`src/rtl/note_player_dur_pkg.sv`:
```
// Shared types and widths for the duration-timed note player.
// Imported by the player FSM and its frequency ROM.
package note_player_dur_pkg;

    localparam int STEP_W = 20;
    localparam int NOTE_W = 6;
    localparam int DUR_W  = 6;
    localparam int META_W = 3;

    localparam logic [NOTE_W-1:0] NOTE_REST = '0;

    typedef enum logic [1:0] {
        ST_IDLE,
        ST_LOOKUP,
        ST_PLAYING,
        ST_PAUSED
    } state_t;

endpackage

```
`src/rtl/note_player_dur_frequency_rom.sv`:
```
// 64 x 20 synchronous pitch-to-phase-increment ROM, one cycle read latency.
// Index 0 is the rest and reads as zero.
module frequency_rom
    import note_player_dur_pkg::*;
(
    input  logic              clk,
    input  logic [NOTE_W-1:0] addr,
    output logic [STEP_W-1:0] data
);

    // Top-octave increments; lower octaves are right shifts of these.
    function automatic logic [STEP_W-1:0] entry(input logic [NOTE_W-1:0] n);
        logic [NOTE_W-1:0] idx;
        logic [2:0]        oct;
        logic [3:0]        semi;
        logic [STEP_W-1:0] base;
        if (n == NOTE_REST) return '0;
        idx  = n - 6'd1;
        oct  = 3'(idx / 12);
        semi = 4'(idx % 12);
        unique case (semi)
            4'd0:    base = 20'd11121;
            4'd1:    base = 20'd11782;
            4'd2:    base = 20'd12483;
            4'd3:    base = 20'd13225;
            4'd4:    base = 20'd14011;
            4'd5:    base = 20'd14844;
            4'd6:    base = 20'd15727;
            4'd7:    base = 20'd16662;
            4'd8:    base = 20'd17653;
            4'd9:    base = 20'd18703;
            4'd10:   base = 20'd19815;
            default: base = 20'd20993;
        endcase
        return base >> (3'd5 - oct);
    endfunction

    always_ff @(posedge clk) begin
        data <= entry(addr);
    end

endmodule

```
`src/rtl/note_player_dur.sv`:
```
// Note player: looks up a pitch increment and times the note in beats,
// with pause/resume, pre-emption and a one-cycle completion pulse.
module note_player_dur
    import note_player_dur_pkg::*;
#(
    parameter int BEAT_W = 6
) (
    input  logic              clk,
    input  logic              reset,
    input  logic              play,
    input  logic              beat,
    input  logic              new_note,
    input  logic [NOTE_W-1:0] note,
    input  logic [DUR_W-1:0]  duration,
    input  logic [META_W-1:0] metadata,
    output logic [STEP_W-1:0] step_size,
    output logic              note_active,
    output logic              note_done,
    output logic [META_W-1:0] metadata_out
);

    state_t              state;
    logic [NOTE_W-1:0]   note_q;
    logic [DUR_W-1:0]    dur_q;
    logic [BEAT_W-1:0]   cnt;
    logic [BEAT_W-1:0]   cnt_inc;
    logic [BEAT_W-1:0]   cnt_nxt;
    logic [NOTE_W-1:0]   rom_addr;
    logic [STEP_W-1:0]   rom_data;
    logic                accept;
    logic                finish;

    assign accept = new_note && play
                 && (state == ST_IDLE || state == ST_PLAYING);

    // Address the ROM with the incoming note so the read lands during LOOKUP.
    assign rom_addr = accept ? note : note_q;

    assign cnt_inc = (&cnt) ? cnt : cnt + 1'b1;
    assign cnt_nxt = beat ? cnt_inc : cnt;
    assign finish  = (32'(cnt_nxt) == 32'(dur_q));

    frequency_rom u_rom (
        .clk  (clk),
        .addr (rom_addr),
        .data (rom_data)
    );

    always_ff @(posedge clk or posedge reset) begin
        if (reset) begin
            state        <= ST_IDLE;
            note_q       <= '0;
            dur_q        <= '0;
            cnt          <= '0;
            step_size    <= '0;
            note_active  <= 1'b0;
            note_done    <= 1'b0;
            metadata_out <= '0;
        end else begin
            note_done <= 1'b0;
            if (accept) begin
                state        <= ST_LOOKUP;
                note_q       <= note;
                dur_q        <= duration;
                metadata_out <= metadata;
                cnt          <= '0;
                note_active  <= 1'b1;
            end else begin
                unique case (state)
                    ST_IDLE: state <= ST_IDLE;
                    ST_LOOKUP: begin
                        state     <= ST_PLAYING;
                        step_size <= rom_data;
                    end
                    ST_PLAYING: begin
                        if (!play) begin
                            state     <= ST_PAUSED;
                            step_size <= '0;
                        end else if (finish) begin
                            state       <= ST_IDLE;
                            cnt         <= cnt_nxt;
                            step_size   <= '0;
                            note_active <= 1'b0;
                            note_done   <= 1'b1;
                        end else begin
                            cnt <= cnt_nxt;
                        end
                    end
                    ST_PAUSED: begin
                        if (play) begin
                            state     <= ST_PLAYING;
                            step_size <= rom_data;
                        end
                    end
                    default: state <= ST_IDLE;
                endcase
            end
        end
    end

endmodule

```
`config.mk`:
```
export PLATFORM = asap7
export DESIGN_NAME = note_player_dur
export DESIGN_NICKNAME = d
export VERILOG_FILES = /design/src/rtl/note_player_dur_pkg.sv /design/src/rtl/note_player_dur_frequency_rom.sv /design/src/rtl/note_player_dur.sv
export SDC_FILE = /design/constraint.sdc
export NUM_CORES = 1
export LEC_CHECK = 0
export BUFFER_PORTS_ARGS = -buffer_cell BUFx2_ASAP7_75t_R
export CAP_MARGIN = 20
export CELL_PAD_IN_SITES_DETAIL_PLACEMENT = 1
export CELL_PAD_IN_SITES_GLOBAL_PLACEMENT = 1
export CORE_MARGIN = 1
export CORE_UTILIZATION = 43
export CORNER = TC
export DETAILED_ROUTE_END_ITERATION = 16
export HOLD_SLACK_MARGIN = 6.0
export PLACE_DENSITY = 0.8
export SLEW_MARGIN = 15
export SYNTH_ARGS = -nofsm -noshare
export SYNTH_HDL_FRONTEND = slang
export SYNTH_SLANG_ARGS = --single-unit
```
`constraint.sdc`:
```
# times in ps, capacitances in fF
create_clock -name clk -period 353 [get_ports clk]
set_input_delay 0 -clock clk [delete_from_list [all_inputs] [get_ports clk]]
set_output_delay 0 -clock clk [all_outputs]
set_load 1 [all_outputs]
```
==> results of run 1 <==
## cells in the final DEF (no fill, tap or decap), types with 6 or more instances in the layout
master / n
AND2x2: 34
BUFx6f: 10
OA211x2: 17
OR4x1: 21
AO221x1: 9
NAND2x1: 29
TIEHIx1: 40
DFFHQNx1: 15
AO21x1: 33
OR3x1: 44
INVx1: 45
BUFx3: 21
NOR2x1: 11
TIELOx1: 6
OR2x2: 11
AND3x1: 19
BUFx2: 81
OAI21x1: 22
OA21x2: 25
DFFASRHQNx1: 40
AND4x1: 12
AOI21x1: 14
## metal layers
layer | vias to the layer above | GRT usage (%) | routed length, um | share of wire [%]
M1 | 1913 | - | - | -
M2 | 2801 | 21.6 | 561 | 39
M5 | 0 | 1.98 | 31 | 2.2
M7 | - | 0 | 0 | 0
M3 | 276 | 19.2 | 739 | 51
M6 | 0 | 0 | 0 | 0
M4 | 34 | 1.96 | 108 | 7.5
## what timing repair did
item	CTS	global route
hold buffers	39	3
endpoints found under the hold margin	60	4
setup endpoints to repair	1	3
setup buffers	1	1
## cells by family after synthesis
kind of cell	count (synthesis)	synth area share, %
XOR/XNOR	3	0.800
AND/OR/NAND/NOR	189	28.9
flip-flops	55	32.5
other	2	0.145
buffers and inverters	94	9.96
AO/OA/AOI/OAI	144	27.5
adder cells (fa/ha/maj)	1	0.218
## state kept, by name, indices dropped and copies added, names as in the netlist
register	count
note_active	1
cnt	6
state	2
u_rom.data	15
metadata_out	3
note_done	1
dur_q	6
note_q	6
step_size	15
## worst reg2reg max path, stage delays in order (launching register included)
cell         delay, ps
DFFASRHQNx1         83
NAND3x1             30
BUFx3               41
AOI21x1             24
INVx1               15
BUFx6f              27
AND2x2              40
OA21x2              26
OR3x1               16
AND4x1              28
## through the flow
| stage | util, % | hold WS, ps | setup TNS, ps | worst slack, ps |
|---|---|---|---|---|
| after global routing | 52.0 | 7.10 | -0.878 | -0.878 |
| after detailed placement | 48.8 | 27.7 | 0 | 0.102 |
| after floorplan | - | 10.7 | 0 | 0.702 |
| after global placement | 48.8 | 27.4 | 0 | 6.48 |
| after CTS | 51.8 | 7.00 | 0 | 13.1 |
| final | 52.0 | 8.10 | 0 | 10.6 |
## worst max path at each step
stage               cells after the start            end  slack (ps)     start
global placement                        9  u_rom.data[4]           6  state[0]
finish                                  9  u_rom.data[4]          11  state[0]
CTS                                     9  u_rom.data[4]          13  state[0]
floorplan                              10   step_size[0]         0.7    cnt[2]
detailed placement                      9  u_rom.data[4]         0.1  state[0]
global route                            9  u_rom.data[4]        -0.9  state[0]
## where the power goes
group / switching, uW / leakage, uW / internal (uW)
Combinational: 248 / 0.0423 / 232
Sequential: 36.8 / 0.0101 / 247
Clock: 60.3 / 0.00159 / 64.2
## final cells by class
type	instances	area, um2	share of cell area, %
Multi-Input combinational cell	337	34.5	48.6
Sequential cell	55	19.5	27.5
Timing Repair Buffer	112	9.20	12.9
Tap cell	86	2.51	3.53
Inverter	47	2.08	2.93
Tie cell	46	2.01	2.83
Clock buffer	8	1.18	1.66
==> summary.md, run 1 <==
| Metric | Value |
|---|---|
| DRC Markers | `0` |
| Maximum VDD drop | `3470 uV` |
| Final period utilization | `97.0%` |
| Non-Filler Instances | `691` |
| Number of port buffers | `39` |
| Drt first pass iters | `4` |
| Placer congestion estimate | `0.544` |
| Max Cap Viol | `0` |
| Layout area overhead | `18.1%` |
| Worst Hold Path EP | `dur_q[2]` |
| Number of synthesized register bits | `55` |
| Final setup viols | `0` |
| Via density | `7.27` |
| Num CTS Buffers | `5` |
| Critical Path Max Stage Delay | `83 ps` |
| Post-DRT Antenna Nets | `0` |
| Share of layout cells above drive strength 1 | `35.9%` |
| Vias post-DR | `5024` |
| DIE HEIGHT | `13.8 um` |
| Share of flip-flops with an asynchronous set or reset | `72.7%` |
| Num ports | `45` |
| Largest area contributor in the netlist | `DFFASRHQNx1` |
| WL per Instance | `2.09 um` |
| Routed wire length | `1440 um` |
| Initial DRC Count | `112` |
| Die X | `13.8 um` |
| Total Routing Usage GR | `9.23%` |
| Largest net degree at the start of global routing | `41` |
| Fmax | `2920 MHz` |
| Crit path arrival time | `391 ps` |
| Row Count | `43` |
| Fillers | `971` |
| Flop-to-flop setup slack | `11 ps` |
| Worst reg2reg path depth | `9` |
| Critical path's top delay family | `simple AND/OR/NAND/NOR gates` |
| Slowest CP cell | `DFFASRHQNx1` |
| Most frequent cells after synthesis | `INVx1, OR3x1, BUFx2, DFFASRHQNx1, AND2x2` |
| Critical path class | `register to register` |
| Synth top area cells | `DFFASRHQNx1, DFFHQNx1, OR3x1` |
| Top-area cell type share of the netlist area | `25.2%` |
| Post-route design area | `71.0 um2` |
| Most common cell in the netlist | `INVx1` |
| Die ar. | `191 um2` |
| HP Start | `duration[2]` |
| Reg-to-Reg Start | `state[0]` |
| Overall Power | `888 uW` |
| CTS tree | `done` |
| Post-synth top flop | `DFFASRHQNx1` |
| Buf/Inv on CP | `3` |
| Ys Warns | `1` |
| Clock Sinks | `55` |
| Worst setup EP type | `register` |
| Required @ worst endpoint | `402 ps` |
| First-pass GRT wire length | `2350 um` |
| Hold path depth | `5` |
| Worst-margin pin slew | `142 ps` |
| Hold Vio Cnt, Final | `0` |
| Power per Cell Area | `12500 mW/mm2` |
| Layout Nets | `624` |
| Startpoint Class | `register` |
| Inst Count DP | `639` |
| Dpl hpwl | `999 um` |
| Core area | `137 um2` |
| HP Class | `input pin to register` |
| Post-synthesis cell count | `488` |
| Clk buf depth | `2` |
| FF-to-FF End | `u_rom.data[4]` |
| CP max FO | `26` |
| Final count of pins violating max slew | `0` |
| Setup Skew | `3.84 ps` |
| H-tree levels | `2` |
| Gates resized, CTS repair | `0` |
| Synthesized area | `60.1 um2` |
| Clock transition at the registers of the reported paths | `30 ps` |
| Vias in the first global route | `4727` |
| Post-route minimum period | `342 ps` |
| Seq/Total Area, Yosys | `32.5%` |
| Yosys cell types | `41` |
| Skew-Pair Late Insertion Delay | `61 ps` |
| CP cell instances | `NAND3x1 > BUFx3 > AOI21x1 > INVx1 > BUFx6f > AND2x2 > OA21x2 > OR3x1 > AND4x1` |
| Syn_area_per_cell | `0.123 um2` |
| Inserted Diodes | `0` |
| P_leak | `0.0540 uW` |
| Placed cell areas | `66.6 um2` |
| Clk root buf | `BUFx4` |
| Initial Util | `44.0%` |
| Status | `complete, no violations` |
| Worst slew margin | `55.5%` |
| GRT overflow | `0` |
Note: power is estimated with default switching activity, not from simulation.
==> inputs of run 2 (changes only) <==
- CORE_MARGIN: 1 -> 0.75
==> summary.md, run 2 (synthesized netlist as in run 1, its figures left out) <==
| Metric | Value |
|---|---|
| CP max FO | `26 (unchanged)` |
| Vias post-DR | `5062 (+0.76%)` |
| Commonest non-fill, non-tap cells in the layout | `BUFx2, INVx1, OR3x1, DFFASRHQNx1, TIEHIx1` |
| Initial DRC Count | `122 (+8.9%)` |
| Final setup viols | `0 (unchanged)` |
| Largest net degree at the start of global routing | `41 (unchanged)` |
| Critical path's top delay family | `simple AND/OR/NAND/NOR gates` |
| Num ports | `45 (unchanged)` |
| Number of port buffers | `39 (unchanged)` |
| P_leak | `0.0532 uW (-1.5%)` |
| Clk buf depth | `2 (unchanged)` |
| GRT overflow | `0 (unchanged)` |
| Crit path arrival time | `396 ps (+5 ps)` |
| Fillers | `974 (+0.31%)` |
| RSZ-0062 raised after global routing | `no` |
| Startpoint Class | `register` |
| Hold Vio Cnt, Final | `0 (unchanged)` |
| Post-DRT Antenna Nets | `0 (unchanged)` |
| Setup Skew | `6.14 ps (+2.30 ps)` |
| Initial Util | `44.0% (unchanged)` |
| Critical Path Max Stage Delay | `76 ps (-6 ps)` |
| Core area | `137 um2 (unchanged)` |
| Dpl hpwl | `984 um (-1.6%)` |
| Drt first pass iters | `4 (unchanged)` |
| Slowest CP cell | `DFFASRHQNx1` |
| DRC Markers | `0 (unchanged)` |
| Worst-margin pin slew | `133 ps (-9.51 ps)` |
| Clock Sinks | `55 (unchanged)` |
| Die X | `13.3 um (-3.6%)` |
| Share of layout cells above drive strength 1 | `35.2% (-0.64 points)` |
| Via density | `7.39 (+1.6%)` |
| GRT Max-Usage Layer | `M2` |
| WL per Instance | `2.09 um (+0.46%)` |
| Layout Nets | `618 (-0.96%)` |
| Maximum VDD drop | `3360 uV (-3.4%)` |
| Row Count | `43 (unchanged)` |
| Gates resized, CTS repair | `0 (unchanged)` |
| Clock transition at the registers of the reported paths | `31 ps (about the same)` |
| CP cell instances | `BUFx3 > AND4x1 > AOI21x1 > BUFx3 > AND2x2 > OR4x1 > AO21x1 > OA211x2` |
| Worst reg2reg path depth | `8 (-1)` |
| First-pass GRT wire length | `2330 um (-0.81%)` |
| Buf/Inv on CP | `2 (-1)` |
| Final count of pins violating max slew | `0 (unchanged)` |
| Fmax | `2940 MHz (+0.71%)` |
| Status | `complete, no violations` |
| H-tree levels | `2 (unchanged)` |
| Post-route minimum period | `340 ps (-2.41 ps)` |
| Inserted Diodes | `0 (unchanged)` |
| M2 GRT Util | `23.8% (+2.2 points)` |
| Vias in the first global route | `4625 (-2.2%)` |
| Most common cell after layout, fill and taps aside | `BUFx2` |
| Placer congestion estimate | `0.563 (+3.6%)` |
| Top Registers | `step_size: 15 flops, u_rom.data: 15 flops` |
| M4 Usage GRT | `1.96% (about the same)` |
| Total Routing Usage GR | `9.99% (+0.76 points)` |
| Die ar. | `178 um2 (-7.1%)` |
| DIE HEIGHT | `13.3 um (-3.6%)` |
| Routed wire length | `1440 um (-0.42%)` |
| Final setup TNS | `0 ps (unchanged)` |
| Layout area overhead | `17.0%` |
| Skew-Pair Late Insertion Delay | `62 ps (about the same)` |
| M3 Track Usage GR | `20.7% (+1.5 points)` |
| Crit-path most repeated cell | `BUFx3` |
| Power per Cell Area | `12300 mW/mm2 (-1.3%)` |
| Overall Power | `868 uW (-2.3%)` |
| Max Cap Viol | `0 (unchanged)` |
| HP Class | `input pin to async pin` |
| Worst slew margin | `58.5% (+3.0 points)` |
| Final period utilization | `96.3% (-0.68 points)` |
| CTS tree | `done` |
| Critical path class | `register to register` |
| Clk root buf | `BUFx4` |
| Required @ worst endpoint | `409 ps (+7 ps)` |
| Num CTS Buffers | `5 (unchanged)` |
| Worst setup EP type | `register` |
| Critical path depth | `8 (-1)` |
run 2: changes by cell type in the layout (fill, tap and decap cells not counted):
| cell | previous run | this run |
|---|---|---|
| BUFx8 | 0 | 2 |
| BUFx2 | 81 | 76 |
| BUFx24 | 1 | 0 |
| BUFx4f | 2 | 0 |
run 2: metal layers:
| layer | wire length, um | part of all wire [%] | up-vias |
|---|---|---|---|
| M6 | 0 | 0 | 0 |
| M5 | 30 | 2.1 | 0 |
| M7 | 0 | 0 | - |
| M3 | 728 | 51 | 288 |
| M1 | - | - | 1901 |
| M4 | 117 | 8.2 | 37 |
| M2 | 558 | 39 | 2836 |
run 2: cell type report:
class                      instances  area [um2]  share of cell area, %
tie                               46        2.01                   2.86
clock buffer                       8       0.933                   1.33
timing repair buffer             106        8.76                   12.5
multi-input combinational        337        34.5                   49.1
tap                               86        2.51                   3.56
sequential                        55        19.5                   27.8
inverter                          47        2.08                   2.96
run 2: path summary, 6_finish.rpt:
| kind | end | slack, ps | start |
|---|---|---|---|
| min | metadata_out[1] | 5 | reset |
| max | u_rom.data[6] | 13 | state[0] |
| min reg2reg | note_active | 57 | note_active |
| min in group clk | note_q[2] | 8 | note[2] |
| max reg2reg | u_rom.data[6] | 13 | state[0] |
| max in group asynchronous | step_size[4] | 304 | reset |
run 2: worst register-to-register path, stage delays in order (launching register included):
cell	delay, ps
DFFASRHQNx1	76
BUFx3	33
AND4x1	34
AOI21x1	15
BUFx3	42
AND2x2	40
OR4x1	39
AO21x1	21
OA211x2	36
run 2: through the flow:
stage	setup WS (ps)	utilization, %	hold slack (ps)	cell area [um2]	std cells
detailed placement	23.4	48.9	27.6	66.8	641
floorplan	0.702	-	10.7	62.1	532
global placement	29.1	48.9	27.4	66.8	641
global route	4.53	51.5	7.67	70.4	685
finish	13.0	51.5	4.53	70.4	685
CTS	17.0	51.5	6.81	70.4	685
run 2: power breakdown:
group          internal, uW  leakage [uW]  switching [uW]
clock network          47.5       0.00114            56.6
registers               247        0.0101            36.4
logic                   231        0.0419             250
run 2: what timing repair did:
item | in CTS | in global routing
hold buffers | 36 | 0
hold endpoints to repair | 56 | 0
setup buffers | 0 | 0
==> inputs of run 3 (changes only) <==
- SYNTH_HIERARCHICAL: default -> 1
- SYNTH_MINIMUM_KEEP_SIZE: default -> 0
==> summary.md, run 3 <==
| Metric | Value |
|---|---|
| Largest area contributor in the netlist | `DFFASRHQNx1` |
| Crit path from | `state[0]` |
| Most common cell after layout, fill and taps aside | `BUFx2` |
| Clk root buf | `BUFx4` |
| Required @ worst endpoint | `411 ps (+2 ps)` |
| Clk buf depth | `2 (unchanged)` |
| Pre-CTS setup slack | `-1.31 ps (-24.7 ps)` |
| HP Class | `input pin to async pin` |
| Maximum VDD drop | `2620 uV (-22%)` |
| P_leak | `0.0576 uW (+8.3%)` |
| Worst slew margin | `31.9% (-27 points)` |
| Routed wire length | `1460 um (+2.0%)` |
| Ys Warns | `33 (+32)` |
| Share of layout cells above drive strength 1 | `39.8% (+4.6 points)` |
| Number of synthesized register bits | `60 (+9.1%)` |
| Critical path's top delay family | `compound AO/OA/AOI/OAI gates` |
| Clock Sinks | `60 (+9.1%)` |
| Hold Vio Cnt, Final | `0 (unchanged)` |
| Die ar. | `185 um2 (+4.2%)` |
| Total Routing Usage GR | `10.1% (+0.14 points)` |
| First-pass GRT wire length | `2370 um (+1.6%)` |
| Die X | `13.6 um (+2.1%)` |
| GRT overflow | `0 (unchanged)` |
| M3 wire len | `736 um (+1.1%)` |
| Worst setup EP type | `register` |
| Critical path class | `register to register` |
| Initial Util | `43.8% (-0.17 points)` |
| Flop-to-flop setup slack | `5 ps (-8 ps)` |
| Most frequent cells after synthesis | `AO21x1, INVx1, OA21x2, DFFASRHQNx1, NAND2x1` |
| H-tree levels | `3 (+1)` |
| Via density | `6.75 (-8.7%)` |
| Post-route design area | `76.5 um2 (+8.7%)` |
| Biggest register | `step_size` |
| Layout Nets | `681 (+10%)` |
| Final worst slack | `5.24 ps (-7.78 ps)` |
| Crit path arrival time | `406 ps (+10 ps)` |
| Core area | `144 um2 (+5.1%)` |
| M2 WL | `574 um (+2.9%)` |
| Share of flip-flops with an asynchronous set or reset | `75.0% (+2.3 points)` |
| Setup Skew | `5.01 ps (-1.13 ps)` |
| Top Registers | `step_size: 20 flops, u_rom/data: 15 flops` |
| Worst reg2reg path depth | `11 (+3)` |
| Most common cell in the netlist | `AO21x1` |
| DRC Markers | `0 (unchanged)` |
| Row Count | `44 (+2.3%)` |
| Post-route minimum period | `348 ps (+7.78 ps)` |
| Dpl hpwl | `975 um (-0.92%)` |
| Max Cap Viol | `0 (unchanged)` |
| Drt first pass iters | `4 (unchanged)` |
| CTS tree | `done` |
| Number of port buffers | `44 (+13%)` |
| Post-synth top flop | `DFFASRHQNx1` |
| Inserted Diodes | `0 (unchanged)` |
| Status | `complete, no violations` |
| Max FFs per register | `20` |
| Fmax | `2880 MHz (-2.2%)` |
| Setup crit end | `u_rom/data[3]` |
| Power per Cell Area | `13100 mW/mm2 (+6.0%)` |
| Clock transition at the registers of the reported paths | `20 ps (-11 ps)` |
| Commonest non-fill, non-tap cells in the layout | `BUFx2, AO21x1, INVx1, OA21x2` |
| CP cell instances | `AND3x4 > BUFx3 > NOR2x1 > AO21x1 > BUFx6f > BUFx6f > NOR2x2 > OR3x1 > OA211x2 > AO21x1 > AO221x1` |
| Seq/Total Area, Yosys | `34.0% (+1.5 points)` |
| DIE HEIGHT | `13.6 um (+2.1%)` |
| Critical Path Max Stage Delay | `65 ps (-11 ps)` |
| RSZ-0062 raised after global routing | `yes` |
| Layout area overhead | `21.4%` |
| Top-area cell type share of the netlist area | `27.1% (+1.9 points)` |
| Yosys cell types | `38 (-7.3%)` |
| Placed cell areas | `70.3 um2 (+5.2%)` |
| Final count of pins violating max slew | `0 (unchanged)` |
| Placer congestion estimate | `0.596 (+5.8%)` |
| Critical path depth | `11 (+3)` |
| Slowest CP cell | `DFFASRHQNx1` |
| Skew-Pair Late Insertion Delay | `64 ps (+2 ps)` |
| Worst-margin pin slew | `218 ps (+85.1 ps)` |
| Final period utilization | `98.5% (+2.2 points)` |
| Buf/Inv on CP | `3 (+1)` |
| Vias post-DR | `5087 (+0.49%)` |
| Post-synthesis cell count | `511 (+4.7%)` |
| Synth top area cells | `DFFASRHQNx1, AO21x1, OA21x2` |
| Syn_area_per_cell | `0.123 um2 (about the same)` |
| Initial DRC Count | `154 (+26%)` |
| Num ports | `45 (unchanged)` |
| M4 wire len | `118 um (+0.85%)` |
| Final setup viols | `0 (unchanged)` |
| Hold_ws | `8.67 ps (+4.14 ps)` |
| Synthesized area | `63.0 um2 (+4.7%)` |
| FF-to-FF End | `u_rom/data[3]` |
| Startpoint Class | `register` |
| CP max FO | `11 (-58%)` |
| Num CTS Buffers | `9 (+4)` |
| Post-DRT Antenna Nets | `0 (unchanged)` |
| Reg-to-Reg Start | `state[0]` |
| Vias in the first global route | `4968 (+7.4%)` |
| WL per Instance | `1.94 um (-7.4%)` |
| Largest net degree at the start of global routing | `46 (+12%)` |
run 3: changes by cell type after synthesis, sizes merged, moves of 9 or more:
cell   before  now
AND2       34   22
OA21       25   46
NOR2       11   25
OA211      17    7
AO21       33   68
OR3        44   30
OR4        21    7
AND4       12    3
run 3: worst min path at each step:
stage | cells after the start | slack, ps | endpoint | from
floorplan | 1 | 10 | note_q[1] | note[1]
global placement | 2 | 27 | metadata_out[1] | metadata[1]
detailed placement | 2 | 27 | dur_q[4] | duration[4]
CTS | 5 | 6 | metadata_out[2] | metadata[2]
global route | 4 | 10 | note_q[4] | note[4]
finish | 4 | 9 | metadata_out[1] | reset
run 3: layout make-up:
type	count	area (um2)
sequential	60	21.4
tie	51	2.23
fill	1097	67.2
inverter	54	2.43
multi-input combinational	343	34.7
clock inverter	1	0.0729
tap	88	2.57
timing repair buffer	142	11.6
clock buffer	15	1.53
run 3: worst register-to-register path, stage by stage, from the launching register on:
cell and delay [ps]:
DFFASRHQNx1 65, AND3x4 36, BUFx3 24, NOR2x1 10
AO21x1 22, BUFx6f 24, BUFx6f 25, NOR2x2 17
OR3x1 33, OA211x2 35, AO21x1 23, AO221x1 28
run 3: repair_timing:
action | 4_1_cts | 5_1_grt
hold endpoints to repair | 67 | 5
setup buffers | 0 | 2
resized for setup | 1 | 1
endpoints found under the setup margin | 1 | 21
hold buffers | 54 | 5
run 3: where the power goes:
| part | leakage, uW | internal, uW | switching [uW] |
|---|---|---|---|
| combinational | 0.0447 | 272 | 275 |
| sequential | 0.0110 | 271 | 35.6 |
| clock | 0.00187 | 74.7 | 73.4 |
| total | 0.0576 | 617 | 384 |
run 3: logic make-up (layout without fill, tap and decap cells):
family	count (synthesis)	count (layout)	synth area share [%]
buffers and inverters	106	212	11.0
and+or+nand+nor	149	149	21.2
xor gates and xnor gates	6	6	1.55
DFF	60	60	34.0
AOI/OAI and AO/OA	188	188	32.1
other	2	51	0.139
run 3: metal layers:
layer  share of wire [%]  vias up  global-route usage, %
M1                     -     2003                      -
M2                    39     2812                   22.9
M3                    50      239                   20.6
M4                   8.1       33                   3.11
M5                   2.3        0                   2.61
M6                     0        0                      0
M7                     0        -                      0
run 3: stage by stage:
| stage | setup TNS (ps) | total power (uW) | std cells | utilization, % |
|---|---|---|---|---|
| floorplan | 0 | 750 | 560 | - |
| global placement | 0 | 826 | 675 | 48.7 |
| detailed placement | -1.31 | 838 | 677 | 48.9 |
| CTS | 0 | 1000 | 747 | 52.8 |
| global route | -4.78 | 1040 | 754 | 53.2 |
| finish | 0 | 1000 | 754 | 53.2 |
